Note: the PDK is modified. The flow below ran on IHP SG13G2 with a modified .lib file, in which the cells' delays, pin capacitances and power were randomly rescaled. The results are therefore not those of the original IHP SG13G2. The other PDK files (.lef, .gds, wire RC) are unchanged.

[config.mk]
export PLATFORM = ihp-sg13g2
export DESIGN_NAME = env_intc
export DESIGN_NICKNAME = d
export VERILOG_FILES = /design/src/rtl/env_intc.sv
export SDC_FILE = /design/constraint.sdc
export NUM_CORES = 1
export LEC_CHECK = 0
export ABC_AREA = 0
export ABC_CLOCK_PERIOD_IN_PS = 1500
export BUFFER_PORTS_ARGS = -buffer_cell sg13g2_buf_4
export CELL_PAD_IN_SITES_DETAIL_PLACEMENT = 1
export CELL_PAD_IN_SITES_GLOBAL_PLACEMENT = 2
export CORE_ASPECT_RATIO = 0.6
export CORE_MARGIN = 24
export CORE_UTILIZATION = 32
export CTS_BUF_LIST = sg13g2_buf_2
export DETAILED_ROUTE_END_ITERATION = 6
export LIB_FILES = /design/modified/sg13g2_stdcell_typ_1p20V_25C.lib
export PLACE_DENSITY_LB_ADDON = 0.1
export SLEW_MARGIN = 15
export SYNTH_ARGS = -nofsm -noshare
export SYNTH_HDL_FRONTEND = slang
export SYNTH_SLANG_ARGS = --single-unit
[constraint.sdc]
create_clock -name clk -period 1.5 [get_ports clk]
set_input_delay 0.15 -clock clk [delete_from_list [all_inputs] [get_ports clk]]
set_output_delay 0.15 -clock clk [all_outputs]
set_load 0.1 [all_outputs]
[src/rtl/env_intc.sv]
// Vectored (IM2-style) interrupt controller for the tv80 test environment.
// Define ENV_INTC_LEVEL_EN to add the per-source LEVEL register at BASE_ADDR+5.
module env_intc #(
    parameter int unsigned NSRC      = 4,
    parameter logic [7:0]  BASE_ADDR = 8'hB0,
    parameter logic [7:0]  VEC_RESET = 8'hE0
) (
    input  logic            clk,
    input  logic            reset_n,
    input  logic            iorq_n,
    input  logic            m1_n,
    input  logic            rd_n,
    input  logic            wr_n,
    input  logic [7:0]      addr,
    input  logic [7:0]      d_out,
    input  logic [NSRC-1:0] irq_src,
    output logic            int_n,
    output logic [7:0]      di_out,
    output logic            di_oe
);

    typedef enum logic [1:0] {S_IDLE, S_REQ, S_ACK, S_DONE} state_e;

    localparam logic [7:0] OFF_MASK  = 8'd0;
    localparam logic [7:0] OFF_PEND  = 8'd1;
    localparam logic [7:0] OFF_ISR   = 8'd2;
    localparam logic [7:0] OFF_EOI   = 8'd3;
    localparam logic [7:0] OFF_VBASE = 8'd4;
`ifdef ENV_INTC_LEVEL_EN
    localparam logic [7:0] OFF_LEVEL = 8'd5;
    localparam logic [7:0] LAST_OFF  = 8'd5;
`else
    localparam logic [7:0] LAST_OFF  = 8'd4;
`endif

    state_e            state_q, state_d;
    logic [NSRC-1:0]   mask_q, mask_d;
    logic [NSRC-1:0]   pend_q, pend_d;
    logic [NSRC-1:0]   isr_q, isr_d;
    logic [NSRC-1:0]   src_q, src_d;
    logic [7:0]        vbase_q, vbase_d;
    logic [2:0]        ack_id_q, ack_id_d;
    logic              last_wr_q, last_wr_d;
    logic              int_n_q, int_n_d;
    logic [NSRC-1:0]   level;
`ifdef ENV_INTC_LEVEL_EN
    logic [NSRC-1:0]   level_q, level_d;
    assign level = level_q;
`else
    assign level = '0;
`endif

    logic [7:0]      offset;
    logic            reg_hit, wr_stb, wr_commit, cpu_ack, rd_hit, ack_drive;
    logic [NSRC-1:0] rise, eligible;
    logic            win_found, win_blocked, has_winner, eoi_found;
    logic [2:0]      win_id;
    logic [7:0]      rd_data, vector;

    // Offset arithmetic wraps mod 256, so one compare covers the whole window.
    assign offset    = addr - BASE_ADDR;
    assign reg_hit   = (offset <= LAST_OFF);
    assign wr_stb    = !iorq_n && !wr_n;
    // NOTE: a CPU write strobe spans several clocks; only its first edge commits.
    assign wr_commit = wr_stb && !last_wr_q;
    assign cpu_ack   = !m1_n && !iorq_n;
    assign rd_hit    = !iorq_n && !rd_n && m1_n && reg_hit;
    assign ack_drive = (state_q == S_ACK) && cpu_ack;
    assign rise      = irq_src & ~src_q;

    // Lowest-index eligible source wins unless an equal or higher priority is in service.
    always_comb begin
        eligible    = pend_q & mask_q;
        win_found   = 1'b0;
        win_id      = '0;
        win_blocked = 1'b0;
        for (int i = 0; i < NSRC; i++) begin
            if (!win_found && eligible[i]) begin
                win_found = 1'b1;
                win_id    = 3'(i);
            end
        end
        for (int i = 0; i < NSRC; i++) begin
            if (isr_q[i] && (3'(i) <= win_id)) win_blocked = 1'b1;
        end
        has_winner = win_found && !win_blocked;
    end

    always_comb begin
        rd_data = '0;
        case (offset)
            OFF_MASK:  rd_data[NSRC-1:0] = mask_q;
            OFF_PEND:  rd_data[NSRC-1:0] = pend_q;
            OFF_ISR:   rd_data[NSRC-1:0] = isr_q;
            OFF_VBASE: rd_data           = vbase_q;
`ifdef ENV_INTC_LEVEL_EN
            OFF_LEVEL: rd_data[NSRC-1:0] = level_q;
`endif
            default:   rd_data = '0;
        endcase
        vector = vbase_q + {4'b0000, ack_id_q, 1'b0};
        di_oe  = rd_hit || ack_drive;
        di_out = ack_drive ? vector : (rd_hit ? rd_data : 8'h00);
    end

    always_comb begin
        mask_d    = mask_q;
        pend_d    = pend_q;
        isr_d     = isr_q;
        vbase_d   = vbase_q;
        src_d     = irq_src;
        last_wr_d = wr_stb;
        eoi_found = 1'b0;
`ifdef ENV_INTC_LEVEL_EN
        level_d   = level_q;
`endif
        if (wr_commit) begin
            case (offset)
                OFF_MASK:  mask_d  = d_out[NSRC-1:0];
                OFF_PEND:  pend_d  = pend_q & ~d_out[NSRC-1:0];
                OFF_VBASE: vbase_d = d_out;
`ifdef ENV_INTC_LEVEL_EN
                OFF_LEVEL: level_d = d_out[NSRC-1:0];
`endif
                OFF_EOI: begin
                    for (int i = 0; i < NSRC; i++) begin
                        if (!eoi_found && isr_q[i]) begin
                            isr_d[i]  = 1'b0;
                            eoi_found = 1'b1;
                        end
                    end
                end
                default: ;
            endcase
        end
        // EOI above saw the pre-DONE ISR; the DONE set lands on top of it.
        if (state_q == S_DONE) begin
            for (int i = 0; i < NSRC; i++) begin
                if (ack_id_q == 3'(i)) begin
                    isr_d[i] = 1'b1;
                    if (!level[i]) pend_d[i] = 1'b0;
                end
            end
        end
        pend_d = pend_d | rise;
        pend_d = (pend_d & ~level) | (irq_src & level);
    end

    always_comb begin
        state_d  = state_q;
        ack_id_d = ack_id_q;
        case (state_q)
            S_IDLE: if (has_winner) state_d = S_REQ;
            S_REQ: begin
                if (!has_winner) begin
                    state_d = S_IDLE;
                end else if (cpu_ack) begin
                    state_d  = S_ACK;
                    ack_id_d = win_id;
                end
            end
            S_ACK:   if (!cpu_ack) state_d = S_DONE;
            S_DONE:  state_d = S_IDLE;
            default: state_d = S_IDLE;
        endcase
        // NOTE: int_n is decoded from the next state so the flop tracks the state register exactly.
        int_n_d = (state_d != S_REQ);
    end

    always_ff @(posedge clk) begin
        if (!reset_n) begin
            state_q   <= S_IDLE;
            mask_q    <= '0;
            pend_q    <= '0;
            isr_q     <= '0;
            src_q     <= '0;
            vbase_q   <= VEC_RESET;
            ack_id_q  <= '0;
            last_wr_q <= 1'b0;
            int_n_q   <= 1'b1;
`ifdef ENV_INTC_LEVEL_EN
            level_q   <= '0;
`endif
        end else begin
            state_q   <= state_d;
            mask_q    <= mask_d;
            pend_q    <= pend_d;
            isr_q     <= isr_d;
            src_q     <= src_d;
            vbase_q   <= vbase_d;
            ack_id_q  <= ack_id_d;
            last_wr_q <= last_wr_d;
            int_n_q   <= int_n_d;
`ifdef ENV_INTC_LEVEL_EN
            level_q   <= level_d;
`endif
        end
    end

    assign int_n = int_n_q;

endmodule

[ihp-sg13g2_excerpts/config.mk]
# Excerpt of ihp-sg13g2/config.mk
# A value set with ?= is a default, which the design's own settings replace.
export DONT_USE_CELLS += \
sg13g2_lgcp_1 \
sg13g2_sighold \
sg13g2_slgcp_1 \
sg13g2_dfrbp_2
export CORE_MARGIN ?= 17.5
export PLACE_DENSITY ?= 0.65
export MIN_ROUTING_LAYER    ?= Metal2
export MAX_ROUTING_LAYER    ?= Metal5
[ihp-sg13g2_excerpts/tech.lef]
# Excerpt of ihp-sg13g2/lef/sg13g2_tech.lef
LAYER Metal2
  TYPE ROUTING ;
  DIRECTION VERTICAL ;
  PITCH 0.48 ;
  WIDTH 0.20 ;
END Metal2
LAYER Metal3
  TYPE ROUTING ;
  DIRECTION HORIZONTAL ;
  PITCH 0.42 ;
  WIDTH 0.20 ;
END Metal3
LAYER Metal4
  TYPE ROUTING ;
  DIRECTION VERTICAL ;
  PITCH 0.48 ;
  WIDTH 0.20 ;
END Metal4
LAYER Metal5
  TYPE ROUTING ;
  DIRECTION HORIZONTAL ;
  PITCH 0.42 ;
  WIDTH 0.20 ;
END Metal5
# Excerpt of ihp-sg13g2/lef/sg13g2_stdcell.lef
SITE CoreSite
  CLASS CORE ;
  SIZE 0.48 BY 3.78 ;
END CoreSite
[ihp-sg13g2_excerpts/setRC.tcl]
# Excerpt of ihp-sg13g2/setRC.tcl
# kohm/um and pF/um, for estimates until the routed wires are extracted.
set_layer_rc -layer Metal2 -resistance 2.53519E-03 -capacitance 1.69121E-04
set_layer_rc -layer Metal3 -resistance 1.54329E-03 -capacitance 1.82832E-04
set_layer_rc -layer Metal4 -resistance 6.31424E-04 -capacitance 1.66454E-04
set_layer_rc -layer Metal5 -resistance 6.84051E-04 -capacitance 8.57431E-05
set_wire_rc -signal -resistance 2.07259E-03 -capacitance 1.73072E-04
set_wire_rc -clock -resistance 2.48603E-03 -capacitance 1.44812E-04
[ihp-sg13g2_excerpts/modified/cells.lib]
/* Modified .lib (not the original IHP SG13G2 values) */
/* An excerpt, not the whole library; the values are the modified ones that the flow read. It holds,
   for a selection of cell families, the type with the most total area after synthesis of the first
   run. Some cells of the worst setup path after synthesis of the first run are included. Some of
   that path's arcs have their delay table, with only the index points near the path's slews and
   loads. Of an arc's conditions, only those that set its delay on the path are kept. The other
   tables are samples, cut to their first index points. Other cells, attributes and tables are
   omitted. */
/* /design/modified/sg13g2_stdcell_typ_1p20V_25C.lib (modified) */
library (sg13g2_stdcell_typ_1p20V_25C) {
  delay_model : table_lookup;
  capacitive_load_unit (1,pf);
  leakage_power_unit : "1pW";
  time_unit : "1ns";
  voltage_unit : "1V";
  nom_voltage : 1.2;
  power_lut_template (POWER_7x7ds1) {
    variable_1 : input_transition_time;
    variable_2 : total_output_net_capacitance;
  }
  lu_table_template (TIMING_DELAY_7x7ds1) {
    variable_1 : input_net_transition;
    variable_2 : total_output_net_capacitance;
  }
  power_lut_template (passive_POWER_7x1ds1) {
    variable_1 : input_transition_time;
  }
  cell (sg13g2_a21oi_1) {
    area : 9.072;
    cell_leakage_power : 115.622;
    pin (Y) {
      direction : "output";
      function : "!((A1*A2)+B1)";
      max_capacitance : 0.3;
    }
    pin (A1) {
      direction : "input";
      capacitance : 0.0030742;
    }
    pin (A2) {
      direction : "input";
      capacitance : 0.00311048;
    }
    pin (B1) {
      direction : "input";
      capacitance : 0.00293586;
    }
  }
  cell (sg13g2_a22oi_1) {
    area : 10.8486;
    pin (Y) {
      direction : "output";
      function : "!((A1*A2)+(B1*B2))";
      max_capacitance : 0.3;
      timing () {
        related_pin : "B1";
        timing_sense : negative_unate;
        timing_type : combinational;
        when : "(A1 * !A2)";
        cell_rise (TIMING_DELAY_7x7ds1) {
          index_1 ("0.0186, 0.0966");
          index_2 ("0.0648, 0.108, 0.18");
          values ( \
            "0.462689, 0.73182, 1.18005", \
            "0.502027, 0.771596, 1.22004" \
          );
        }
      }
    }
    pin (A1) {
      direction : "input";
      capacitance : 0.00316568;
    }
    pin (A2) {
      direction : "input";
      capacitance : 0.0031576;
    }
    pin (B1) {
      direction : "input";
      capacitance : 0.00309863;
    }
    pin (B2) {
      direction : "input";
      capacitance : 0.0030757;
    }
  }
  cell (sg13g2_and2_1) {
    area : 9.072;
    cell_leakage_power : 145.867;
    pin (X) {
      direction : "output";
      function : "(A*B)";
      max_capacitance : 0.3;
    }
    pin (A) {
      direction : "input";
      capacitance : 0.00264426;
    }
    pin (B) {
      direction : "input";
      capacitance : 0.00263756;
    }
  }
  cell (sg13g2_and4_1) {
    area : 14.5152;
    pin (X) {
      direction : "output";
      function : "(A*B*C*D)";
      max_capacitance : 0.3;
      timing () {
        related_pin : "C";
        timing_sense : positive_unate;
        timing_type : combinational;
        cell_rise (TIMING_DELAY_7x7ds1) {
          index_1 ("0.0186, 0.0966");
          index_2 ("0.001, 0.0234");
          values ( \
            "0.13432, 0.216703", \
            "0.162345, 0.245014" \
          );
        }
      }
      timing () {
        related_pin : "D";
        timing_sense : positive_unate;
        timing_type : combinational;
        cell_rise (TIMING_DELAY_7x7ds1) {
          index_1 ("0.0186, 0.0966, 0.174");
          index_2 ("0.001, 0.0234");
          values ( \
            "0.138272, 0.22029", \
            "0.165943, 0.24834", \
            "0.186266, 0.269698" \
          );
        }
      }
    }
    pin (A) {
      direction : "input";
      capacitance : 0.00246456;
    }
    pin (B) {
      direction : "input";
      capacitance : 0.00259562;
    }
    pin (C) {
      direction : "input";
      capacitance : 0.00259084;
    }
    pin (D) {
      direction : "input";
      capacitance : 0.00259912;
    }
  }
  cell (sg13g2_buf_1) {
    area : 7.2576;
    pin (X) {
      direction : "output";
      function : "A";
      max_capacitance : 0.3;
      timing () {
        related_pin : "A";
        timing_sense : positive_unate;
        timing_type : combinational;
        cell_rise (TIMING_DELAY_7x7ds1) {
          index_1 ("0.0186, 0.0966");
          index_2 ("0.001, 0.0234, 0.039");
          values ( \
            "0.0501979, 0.116468, 0.16048", \
            "0.083804, 0.15072, 0.194804" \
          );
        }
      }
    }
    pin (A) {
      direction : "input";
      capacitance : 0.00255763;
    }
  }
  cell (sg13g2_buf_8) {
    area : 23.5872;
    cell_leakage_power : 817.374;
    pin (X) {
      direction : "output";
      function : "A";
      max_capacitance : 2.4;
      timing () {
        related_pin : "A";
        timing_sense : positive_unate;
        timing_type : combinational;
        cell_rise (TIMING_DELAY_7x7ds1) {
          index_1 ("0.0186, 0.0966");
          index_2 ("0.001, 0.1872");
          values ( \
            "0.0564291, 0.129998", \
            "0.0946153, 0.169372" \
          );
        }
      }
    }
    pin (A) {
      direction : "input";
      capacitance : 0.00967933;
    }
  }
  cell (sg13g2_dfrbpq_1) {
    area : 48.9888;
    cell_leakage_power : 525.831;
    pin (Q) {
      direction : "output";
      function : "IQ";
      max_capacitance : 0.3;
      timing () {
        related_pin : "CLK";
        timing_sense : non_unate;
        timing_type : rising_edge;
        cell_rise (TIMING_DELAY_7x7ds1) {
          index_1 ("0.0186, 0.0966, 0.174");
          index_2 ("0.001, 0.0234, 0.039");
          values ( \
            "0.164128, 0.232634, 0.278116", \
            "0.203577, 0.272687, 0.318291", \
            "0.23053, 0.299513, 0.345105" \
          );
        }
      }
    }
    pin (CLK) {
      direction : "input";
      capacitance : 0.00288047;
      internal_power () {
        rise_power (passive_POWER_7x1ds1) {
          index_1 ("0.0186, 0.0966");
          values ( \
            "0.0118201, 0.0114067" \
          );
        }
      }
    }
    pin (D) {
      direction : "input";
      capacitance : 0.0014764;
    }
    pin (RESET_B) {
      direction : "input";
      capacitance : 0.00529013;
    }
    ff (IQ,IQN) {
      clear : "RESET_B'";
      clocked_on : "CLK";
      next_state : "D";
    }
  }
  cell (sg13g2_inv_1) {
    area : 5.4432;
    cell_leakage_power : 79.384;
    pin (Y) {
      direction : "output";
      function : "!(A)";
      max_capacitance : 0.3;
      timing () {
        related_pin : "A";
        timing_sense : negative_unate;
        timing_type : combinational;
        cell_rise (TIMING_DELAY_7x7ds1) {
          index_1 ("0.0186, 0.0966, 0.174");
          index_2 ("0.001, 0.0234, 0.039");
          values ( \
            "0.0191252, 0.0789541, 0.119167", \
            "0.0370451, 0.118462, 0.160278", \
            "0.0459971, 0.149758, 0.19645" \
          );
        }
      }
    }
    pin (A) {
      direction : "input";
      capacitance : 0.00344094;
    }
  }
  cell (sg13g2_mux2_1) {
    area : 18.144;
    cell_leakage_power : 192.144;
    pin (X) {
      direction : "output";
      function : "(!S*A0)+(S*A1)";
      max_capacitance : 0.3;
      timing () {
        related_pin : "A0";
        timing_sense : positive_unate;
        timing_type : combinational;
        cell_rise (TIMING_DELAY_7x7ds1) {
          index_1 ("0.0186, 0.0966");
          index_2 ("0.001, 0.0234");
          values ( \
            "0.0606548, 0.114873", \
            "0.08792, 0.142394" \
          );
        }
      }
      internal_power () {
        related_pin : "S";
        rise_power (POWER_7x7ds1) {
          index_1 ("0.0186, 0.0966, 0.174");
          index_2 ("0.001, 0.0234, 0.039");
          values ( \
            "0.00971214, 0.0101194, 0.0101488", \
            "0.00961441, 0.010001, 0.0100635", \
            "0.00958103, 0.00989186, 0.00995777" \
          );
        }
      }
    }
    pin (A0) {
      direction : "input";
      capacitance : 0.00319763;
    }
    pin (A1) {
      direction : "input";
      capacitance : 0.0033173;
    }
    pin (S) {
      direction : "input";
      capacitance : 0.00580786;
    }
  }
  cell (sg13g2_nand2_1) {
    area : 7.2576;
    cell_leakage_power : 72.3086;
    pin (Y) {
      direction : "output";
      function : "!(A*B)";
      max_capacitance : 0.3;
      timing () {
        related_pin : "A";
        timing_sense : negative_unate;
        timing_type : combinational;
        cell_rise (TIMING_DELAY_7x7ds1) {
          index_1 ("0.0186, 0.0966");
          index_2 ("0.001, 0.0234");
          values ( \
            "0.0172657, 0.0660138", \
            "0.0332163, 0.0984299" \
          );
        }
      }
    }
    pin (A) {
      direction : "input";
      capacitance : 0.00372285;
    }
    pin (B) {
      direction : "input";
      capacitance : 0.00384177;
    }
  }
  cell (sg13g2_nor2_1) {
    area : 7.2576;
    cell_leakage_power : 65.5096;
    pin (Y) {
      direction : "output";
      function : "!(A+B)";
      max_capacitance : 0.3;
      timing () {
        related_pin : "B";
        timing_sense : negative_unate;
        timing_type : combinational;
        cell_fall (TIMING_DELAY_7x7ds1) {
          index_1 ("0.0966, 0.174");
          index_2 ("0.001, 0.0234, 0.039");
          values ( \
            "0.0384449, 0.106605, 0.1399", \
            "0.0485438, 0.1372, 0.176387" \
          );
        }
      }
    }
    pin (A) {
      direction : "input";
      capacitance : 0.00282783;
    }
    pin (B) {
      direction : "input";
      capacitance : 0.00271473;
    }
  }
  cell (sg13g2_nor2_2) {
    area : 10.8864;
    pin (Y) {
      direction : "output";
      function : "!(A+B)";
      max_capacitance : 0.3;
      timing () {
        related_pin : "A";
        timing_sense : negative_unate;
        timing_type : combinational;
        cell_rise (TIMING_DELAY_7x7ds1) {
          index_1 ("0.0186, 0.0966");
          index_2 ("0.001, 0.0234");
          values ( \
            "0.0350612, 0.0945207", \
            "0.055828, 0.121839" \
          );
        }
      }
    }
    pin (A) {
      direction : "input";
      capacitance : 0.00539709;
    }
    pin (B) {
      direction : "input";
      capacitance : 0.00521202;
    }
  }
  cell (sg13g2_o21ai_1) {
    area : 9.072;
    cell_leakage_power : 148.169;
    pin (Y) {
      direction : "output";
      function : "!((A1+A2)*B1)";
      max_capacitance : 0.3;
      timing () {
        related_pin : "A1";
        timing_sense : negative_unate;
        timing_type : combinational;
        cell_rise (TIMING_DELAY_7x7ds1) {
          index_1 ("0.0186, 0.0966, 0.174");
          index_2 ("0.001, 0.0234, 0.039");
          values ( \
            "0.0494627, 0.165484, 0.244928", \
            "0.0705577, 0.189464, 0.269117", \
            "0.0842742, 0.209986, 0.289931" \
          );
        }
      }
      internal_power () {
        related_pin : "B1";
        rise_power (POWER_7x7ds1) {
          index_1 ("0.0186, 0.0966, 0.174");
          index_2 ("0.001, 0.0234");
          values ( \
            "0.00198506, 0.00258703", \
            "0.00180529, 0.00231037", \
            "0.00197909, 0.00214082" \
          );
        }
      }
    }
    pin (A1) {
      direction : "input";
      capacitance : 0.00374242;
    }
    pin (A2) {
      direction : "input";
      capacitance : 0.00370807;
    }
    pin (B1) {
      direction : "input";
      capacitance : 0.00356269;
    }
  }
  cell (sg13g2_or3_1) {
    area : 12.7008;
    cell_leakage_power : 180.446;
    pin (X) {
      direction : "output";
      function : "(A+B+C)";
      max_capacitance : 0.3;
      timing () {
        related_pin : "A";
        timing_sense : positive_unate;
        timing_type : combinational;
        cell_rise (TIMING_DELAY_7x7ds1) {
          index_1 ("0.0186, 0.0966");
          index_2 ("0.001, 0.0234, 0.039");
          values ( \
            "0.0445439, 0.0912159, 0.121376", \
            "0.072755, 0.119699, 0.149831" \
          );
        }
      }
    }
    pin (A) {
      direction : "input";
      capacitance : 0.00262017;
    }
    pin (B) {
      direction : "input";
      capacitance : 0.00255291;
    }
    pin (C) {
      direction : "input";
      capacitance : 0.00242711;
    }
  }
  cell (sg13g2_tiehi) {
    area : 7.2576;
    cell_leakage_power : 65.6147;
    pin (L_HI) {
      direction : "output";
      function : "1";
    }
  }
  cell (sg13g2_xnor2_1) {
    area : 14.5152;
    cell_leakage_power : 163.604;
    pin (Y) {
      direction : "output";
      function : "!(A^B)";
      max_capacitance : 0.3;
      timing () {
        related_pin : "A";
        timing_sense : non_unate;
        timing_type : combinational;
        cell_rise (TIMING_DELAY_7x7ds1) {
          index_1 ("0.0186, 0.0966");
          index_2 ("0.001, 0.0234");
          values ( \
            "0.041341, 0.141675", \
            "0.0622727, 0.166123" \
          );
        }
      }
    }
    pin (A) {
      direction : "input";
      capacitance : 0.00668993;
    }
    pin (B) {
      direction : "input";
      capacitance : 0.00605509;
    }
  }
}
(results with the modified .lib)
# --- The excerpt's cells in the synthesized netlist of the first run ---
synth_cells_by_type:
  columns: ["cell_type", "n", "total_area_um2"]
  rows:
  - ["dfrbpq_1", 30, 1469.7]
  - ["mux2_1", 12, 217.7]
  - ["o21ai_1", 19, 172.4]
  - ["and2_1", 14, 127.0]
  - ["nand2_1", 17, 123.4]
  - ["nor2_1", 17, 123.4]
  - ["a21oi_1", 13, 117.9]
  - ["and4_1", 5, 72.6]
  - ["inv_1", 12, 65.3]
  - ["a22oi_1", 6, 65.1]
  - ["buf_8", 2, 47.2]
  - ["buf_1", 5, 36.3]
  - ["xnor2_1", 1, 14.5]
  - ["or3_1", 1, 12.7]
  - ["nor2_2", 1, 10.9]
  - ["tiehi", 1, 7.3]
  - ["other types (14)", 56, 616.9]
  - ["total", 212, 3300.2]

# --- Slew, load and delay along the worst setup path after synthesis of the first run ---
# No wires, ideal clock.
synth_launch:
  kind: "input -> output"
  port_arrival_ns: 0.1500
synth_path_arcs:
  columns: ["cell_type", "pins", "edge_in_out", "input_slew_ns", "fanout", "load_pF", "arc_delay_ns"]
  rows:
  - ["nor2_2", "A->Y", "fall->rise", 0.0000, 1, 0.0026, 0.0344]
  - ["and4_1", "D->X", "rise->rise", 0.0238, 1, 0.0098, 0.1725]
  - ["buf_8", "A->X", "rise->rise", 0.0641, 7, 0.0238, 0.0878]
  - ["and4_1", "C->X", "rise->rise", 0.0277, 1, 0.0026, 0.1434]
  - ["buf_1", "A->X", "rise->rise", 0.0383, 7, 0.0228, 0.1235]
  - ["nor2_1", "B->Y", "rise->fall", 0.1026, 1, 0.0030, 0.0453]
  - ["a22oi_1", "B1->Y", "fall->rise", 0.0294, 1, 0.1000, 0.6875]
synth_path_end:
  arrival_ns: 1.4444
  required_ns: 1.3500
  setup_slack_ns: -0.0944

(results with the modified .lib)
==> impl_metrics.py, run 1 <==
metrics = {
    "power_and_ir_drop": {
        "cellInternalPower_w": 0.00144,
        "switching_share_pct": 15.8,
        "sequentialPowerShare_pct": 67.8,
        "p_leak_nw": 399,
        "p_per_area_nw_per_um2": 414,
        "clock_power_share_pct": 26.0,
        "total_power_w": 0.00171,
        "comb_power_share_pct": 6.2,
        "p_switching_w": 0.000271,
        "vdd_drop_max_v": 0.00173,
    },
    "worst_setup_path": {
        "crit_path_end_kind": "output port",
        "crit_chain": "a21oi_1 > a21o_2 > nor2_2 > nand2_1 > a22oi_1 > buf_8",
        "reg2regPathDepth": 5,
        "crit_type": "reg2out",
        "critPathArrivalTime_ns": 1.23,
        "critPathLaunchType": "flip-flop",
        "cp_slowest_stage_delay_ns": 0.26,
        "slowest_stage": "dfrbpq_2",
        "worstReg2RegStart": "last_wr_q$_SDFF_PN0_",
        "cp.required_ns": 1.35,
        "crit_fanout": 8,
        "rrSetupSlack_ns": 0.33,
        "r2r_end": "vbase_q[2]$_SDFFE_PN0P_",
    },
    "sta": {
        "skew_ns": 0.0165,
        "fmaxAchievable_ghz": 0.722,
        "drv_slew": 0,
        "drv_fanout": 0,
        "finalHoldViolCount": 0,
        "worst_pin_slew_ns": 0.305,
        "relSlewSlack_pct": 87.8,
        "period_share_pct": 92.3,
        "setup_viol": 0,
        "grt_setup_unrepaired": "false",
        "finalCriticalPeriod_ns": 1.38,
        "fin_hold_ws_ns": 0.0356,
    },
    "worst_hold_path": {
        "hp-start": "iorq_n",
        "holdPathStages": 2,
        "holdCritPathClass": "in2reg",
        "min_to": "last_wr_q$_SDFF_PN0_",
    },
    "floorplanning": {
        "die_w_um": 179,
        "dieHeight_um": 127,
        "initial_core_util_pct": 33.3,
        "num_rows": 20,
        "io_pins": 36,
        "tap_cells": 0,
        "die_area_um2": 22700,
        "core_area_um2": 9910,
    },
    "clocking": {
        "htreeDepth": 3,
        "clk_pin_slew_ns": 0.06,
        "postCtsSetupBuffers": 0,
        "cts_sinks": 30,
        "cts_tree": "built",
        "root_buffer": "buf_2",
        "cts_buffer_depth": 2,
        "numCtsBuffers": 9,
        "clock_latency_ns": 0.26,
    },
    "synth": {
        "synth_xor_area_share_pct": 0.880,
        "synth_area_um2": 3300,
        "synth_comb_area_leader": "simple AND/OR/NAND/NOR gates",
        "yosysTopAreaCell": "dfrbpq_1",
        "synth_top_area_share_pct": 44.5,
        "synth-simple-area-share_pct": 27.7,
        "synth_cell_types": 30,
        "synth_cells": 212,
        "ys_seq_elements": 30,
        "yosysWarningCount": 1,
        "synth_mux_area_share_pct": 6.60,
        "synth-seq-area-share_pct": 44.5,
        "synth-compound-area-share_pct": 14.0,
        "synth.avg_cell_area_um2": 15.6,
        "synthTopCellsByArea": "dfrbpq_1, mux2_1, o21ai_1",
    },
    "layout": {
        "stdcell_count": 292,
        "diodes": 0,
        "area_growth_syn_to_layout_pct": 25.3,
        "drive_above_1_share_pct": 21.6,
        "fin_nets": 313,
    },
    "placed_design": {
        "dp.cells": 275,
        "numPortBuffers": 35,
        "gp_congestion": 0.486,
        "dp_hpwl_mm": 6.24,
    },
    "global_route": {
        "grt_pass1_wl_mm": 11.8,
        "grt_pass1_vias": 1850,
        "overflow": 0,
        "track_usage_pct": 4.78,
        "antenna_found_initial": 0,
        "grt_max_degree": 9,
    },
    "detailed_routing": {
        "wirelength_mm": 7.57,
        "final_antenna_net_count": 0,
        "drt-initial-drc-count": 101,
        "via_per_inst": 5.41,
        "firstDrtPassIters": 4,
        "wire_per_inst_um": 25.9,
        "drc": 0,
        "route.vias.total": 1581,
    },
    "outcome": {
        "status": "completed",
    },
    "flow_run": {
        "cap_violations": 0,
    },
}
[power groups by stage]
| stage | clock network (W) | logic (W) | registers (W) |
|---|---|---|---|
| global placement | 0 | 0.000104 | 0.00118 |
| detailed placement | 0 | 0.000104 | 0.00118 |
| finish | 0.000446 | 0.000106 | 0.00116 |
| global route | 0.000496 | 0.000118 | 0.00116 |
| CTS | 0.000464 | 0.000104 | 0.00116 |
| floorplan | 0 | 0.0000479 | 0.00118 |
[repair_timing]
action                     CTS  global route
setup endpoints to repair    0             6
hold endpoints to repair     0             1
hold buffers                 0             1
gates resized for setup      0             6
[final cells by class]
type | count | area [µm²]
clock buffers | 16 | 145
flip-flops and latches | 30 | 1480
tie cells | 30 | 218
multi-input cells | 160 | 1630
inverters | 12 | 65.3
repair buffers | 44 | 595
fillers | 720 | 5770
[synth_stat cells]
master and instances:
and4_1 5, a221oi_1 2, nor3_1 7, nand2b_1 9, nor2_2 1, buf_1 5, a21oi_1 13, buf_8 2
nor2_1 17, buf_16 1, dfrbpq_1 30, nor2b_1 5, mux2_1 12, nand3_1 10, or3_1 1, and2_1 14
inv_1 12, buf_2 1, nand4_1 6, xor2_1 1, tiehi 1, a21o_1 6, a22oi_1 6, nand3b_1 4
nor4_1 1, xnor2_1 1, o21ai_1 19, or2_1 1, and3_1 2, nand2_1 17
[registers in the layout, summed over array words and instances, names as in the netlist]
register / count
vbase_q: 8
isr_q: 4
mask_q: 4
pend_q: 4
src_q: 4
ack_id_q: 2
state_q: 2
int_n: 1
last_wr_q: 1
[worst max path at each step]
stage / from / cells after the start / to
2_1_floorplan: addr[6] / 7 / di_out[6]
3_3_place_gp: addr[6] / 7 / di_out[5]
3_5_place_dp: addr[6] / 7 / di_out[5]
4_1_cts: ack_id_q[1]$_SDFFE_PN0P_ / 6 / di_out[6]
5_1_grt: ack_id_q[0]$_SDFFE_PN0P_ / 6 / di_out[6]
6_report: ack_id_q[0]$_SDFFE_PN0P_ / 6 / di_out[6]
[critical path: cells and delay by family, from the launching register on]
kind / cells / cell delay, ns
AO/OA/AOI/OAI: 3 / 0.44
flip-flops: 1 / 0.26
buffers and inverters: 1 / 0.15
AND/OR/NAND/NOR: 2 / 0.14
[routing by layer]
layer   wire (µm)  global-route usage (%)  vias up
Metal1          -                       -      884
Metal2       3440                    9.49      695
Metal3       4120                    9.54        2
Metal4          1                       0        0
Metal5          0                       0        -
[cells by family (layout without fill, tap and decap cells)]
logic type	after synthesis	after routing
simple gates	100	100
compound gates	46	46
buf+inv	21	72
flops	30	30
xor+xnor	2	2
mux	12	12
other cells	1	30
[per-stage QoR]
| step | setup slack (ns) | utilization [%] | area [µm²] | TNS, ns |
|---|---|---|---|---|
| after detailed placement | 0.207 | 39.9 | 3960 | 0 |
| after CTS | 0.00441 | 41.4 | 4100 | 0 |
| after floorplan | -0.000717 | - | 3540 | -0.000717 |
| final | 0.116 | 41.7 | 4140 | 0 |
| after global placement | 0.216 | 39.9 | 3960 | 0 |
| after global routing | 0.00227 | 41.7 | 4140 | 0 |
[cell usage in the layout, fill, tap and decap left out, types with 2 or more instances in the layout]
cell / Yosys / final
a21o_1: 6 / 5
a21oi_1: 13 / 13
a221oi_1: 2 / 2
a22oi_1: 6 / 6
and2_1: 14 / 14
and3_1: 2 / 2
and4_1: 5 / 5
buf_1: 5 / 6
buf_2: 1 / 18
buf_4: 0 / 34
dfrbpq_1: 30 / 25
dfrbpq_2: 0 / 5
inv_1: 12 / 12
mux2_1: 12 / 12
nand2_1: 17 / 17
nand2b_1: 9 / 9
nand3_1: 10 / 10
nand3b_1: 4 / 4
nand4_1: 6 / 6
nor2_1: 17 / 14
nor2_2: 1 / 4
nor2b_1: 5 / 5
nor3_1: 7 / 7
o21ai_1: 19 / 19
tiehi: 1 / 30
(Power assumes the default switching activity.)
==> run 2: changes to the inputs <==
--- a/config.mk
+++ b/config.mk
@@ -5,8 +5,7 @@
 export SDC_FILE = /design/constraint.sdc
 export NUM_CORES = 1
 export LEC_CHECK = 0
-export ABC_AREA = 0
-export ABC_CLOCK_PERIOD_IN_PS = 1500
+export ABC_AREA = 1
 export BUFFER_PORTS_ARGS = -buffer_cell sg13g2_buf_4
 export CELL_PAD_IN_SITES_DETAIL_PLACEMENT = 1
 export CELL_PAD_IN_SITES_GLOBAL_PLACEMENT = 2
(results with the modified .lib)
==> impl_metrics.py, run 2 <==
metrics = {
    "sta": {
        "fin_hold_ws_ns": 0.0343,
        "finalHoldViolCount": 0,
        "drv_fanout": 0,
        "drv_slew": 0,
        "period_share_pct": 92.3,
        "worst_slack_ns": 0.115,
        "worst_pin_slew_ns": 0.356,
        "fmaxAchievable_ghz": 0.722,
        "relSlewSlack_pct": 85.8,
        "setup_viol": 0,
        "finalCriticalPeriod_ns": 1.39,
        "skew_ns": 0.00990,
    },
    "layout": {
        "diodes": 0,
        "drive_above_1_share_pct": 20.7,
        "seq_area_um2": 1470,
        "final_common_cell": "nand2_1",
        "largest_reg_flops": 8,
        "layout_common_cells": "nand2_1, inv_1, o21ai_1",
        "top_register": "vbase_q",
        "stdcell_count": 328,
        "multiInputGateArea_um2": 1480,
        "fin_nets": 354,
        "stdcell_area_um2": 4140,
        "fillers": 698,
        "area_growth_syn_to_layout_pct": 28.9,
    },
    "clocking": {
        "htreeDepth": 3,
        "root_buffer": "buf_2",
        "cts_buffer_depth": 2,
        "numCtsBuffers": 9,
        "clock_latency_ns": 0.26,
        "cts_tree": "built",
        "ctsHoldBuffers": 0,
        "cts_sinks": 30,
        "clk_pin_slew_ns": 0.05,
    },
    "placed_design": {
        "post_dp_cell_area_um2": 3950,
        "dpl_worst_slack_ns": 0.139,
        "numPortBuffers": 35,
        "dp.cells": 311,
        "dp_hpwl_mm": 6.71,
        "gp_congestion": 0.514,
    },
    "worst_setup_path": {
        "cp.buffers_inverters": 2,
        "crit_path_end_kind": "output port",
        "critPathLaunchType": "flip-flop",
        "crit_path_frequent_cell": "o21ai_1",
        "reg2regPathDepth": 9,
        "worstReg2RegStart": "pend_q[1]$_SDFF_PN0_",
        "cp_top_family": "simple AND/OR/NAND/NOR gates",
        "crit_cells": 9,
        "crit_fanout": 4,
        "slowest_stage": "dfrbpq_2",
        "cp_slowest_stage_delay_ns": 0.23,
        "crit_type": "reg2out",
        "critPathArrivalTime_ns": 1.24,
        "cp.required_ns": 1.35,
        "startpoint": "ack_id_q[1]$_SDFFE_PN0P_",
        "crit_chain": "xor2_1 > nand2_2 > o21ai_1 > nand3_1 > buf_2 > nand2_1 > nand3b_1 > o21ai_1 > buf_8",
    },
    "synth": {
        "ys_seq_elements": 30,
        "yosysTopAreaCell": "dfrbpq_1",
        "synthMostInstantiatedCell": "nand2_1",
        "synth_top_area_share_pct": 45.7,
        "synthTopCellsByArea": "dfrbpq_1, o21ai_1, nand2_1",
        "synth_area_um2": 3220,
        "synth.avg_cell_area_um2": 13.1,
        "synth-seq-area-share_pct": 45.7,
        "synth_cell_types": 25,
        "synth_common_cells": "nand2_1, inv_1, o21ai_1, dfrbpq_1, nor2_1",
        "synth_cells": 245,
        "ys.flop_type": "dfrbpq_1",
        "yosysWarningCount": 1,
    },
    "detailed_routing": {
        "wirelength_mm": 7.99,
        "firstDrtPassIters": 4,
        "final_antenna_net_count": 0,
        "route.vias.total": 1725,
        "via_per_inst": 5.26,
        "drt-initial-drc-count": 41,
        "wire_per_inst_um": 24.4,
        "drc": 0,
    },
    "floorplanning": {
        "num_rows": 19,
        "initial_core_util_pct": 34.7,
        "core_area_um2": 9270,
        "die_w_um": 177,
        "die_area_um2": 22300,
        "tap_cells": 0,
        "io_pins": 36,
        "dieHeight_um": 126,
    },
    "global_route": {
        "grt_pass1_vias": 1925,
        "overflow": 0,
        "grtUsagemetal3_pct": 9.58,
        "grt_max_degree": 9,
        "grtUsagemetal4_pct": 0,
        "use_metal2_pct": 10.5,
        "grt_pass1_wl_mm": 12.1,
        "busiest_layer": "Metal2",
        "antenna_found_initial": 0,
        "track_usage_pct": 5.00,
    },
    "power_and_ir_drop": {
        "p_per_area_nw_per_um2": 392,
        "p_leak_nw": 344,
        "vdd_drop_max_v": 0.00916,
        "total_power_w": 0.00162,
    },
    "worst_hold_path": {
        "holdPathStages": 2,
        "hp-start": "wr_n",
        "holdCritPathClass": "in2reg",
    },
    "outcome": {
        "status": "completed",
    },
    "flow_run": {
        "cap_violations": 0,
    },
}
-- run 2: final timing paths --
| check | to | slack [ns] |
|---|---|---|
| max | di_out[5] | 0.11 |
| min | last_wr_q$_SDFF_PN0_ | 0.03 |
| max reg2reg | ack_id_q[1]$_SDFFE_PN0P_ | 0.47 |
| min reg2reg | pend_q[1]$_SDFF_PN0_ | 0.25 |
-- run 2: layout make-up --
class                      count  share of cell area (%)
timing repair buffer          45                    14.9
sequential                    30                    35.6
tie                           30                    5.25
inverter                      45                    6.13
clock buffer                  11                    2.41
multi-input combinational    167                    35.7
-- run 2: cells by family after synthesis --
kind of cell,count (synthesis),share of synthesized area (%)
flip-flops,30,45.7
AND/OR/NAND/NOR,111,29.7
AO/OA/AOI/OAI,55,15.5
XOR/XNOR,1,0.451
other,1,0.226
buffers and inverters,47,8.35
-- run 2: metrics by stage --
step                      util, %  setup TNS, ns
after CTS                    43.8              0
after global placement       42.6              0
after floorplan                 -              0
after global routing         44.7       -0.00201
after detailed placement     42.6              0
final                        44.7              0
-- run 2: layer usage --
| metal | vias to the layer above | wire [µm] | share of wire [%] |
|---|---|---|---|
| Metal1 | 950 | - | - |
| Metal2 | 763 | 3710 | 46 |
| Metal3 | 12 | 4250 | 53 |
| Metal4 | 0 | 30 | 0.38 |
| Metal5 | - | 0 | 0 |
-- run 2: what timing repair did --
item,CTS,global route
pin swaps,1,4
setup endpoints to repair,1,7
gates cloned,0,0
gates resized for setup,0,11
setup buffers,2,4
-- run 2: where the power goes --
group	switching [W]	internal (W)
Combinational	0.0000510	0.0000529
Clock	0.000199	0.000160
Sequential	0.00000687	0.00115
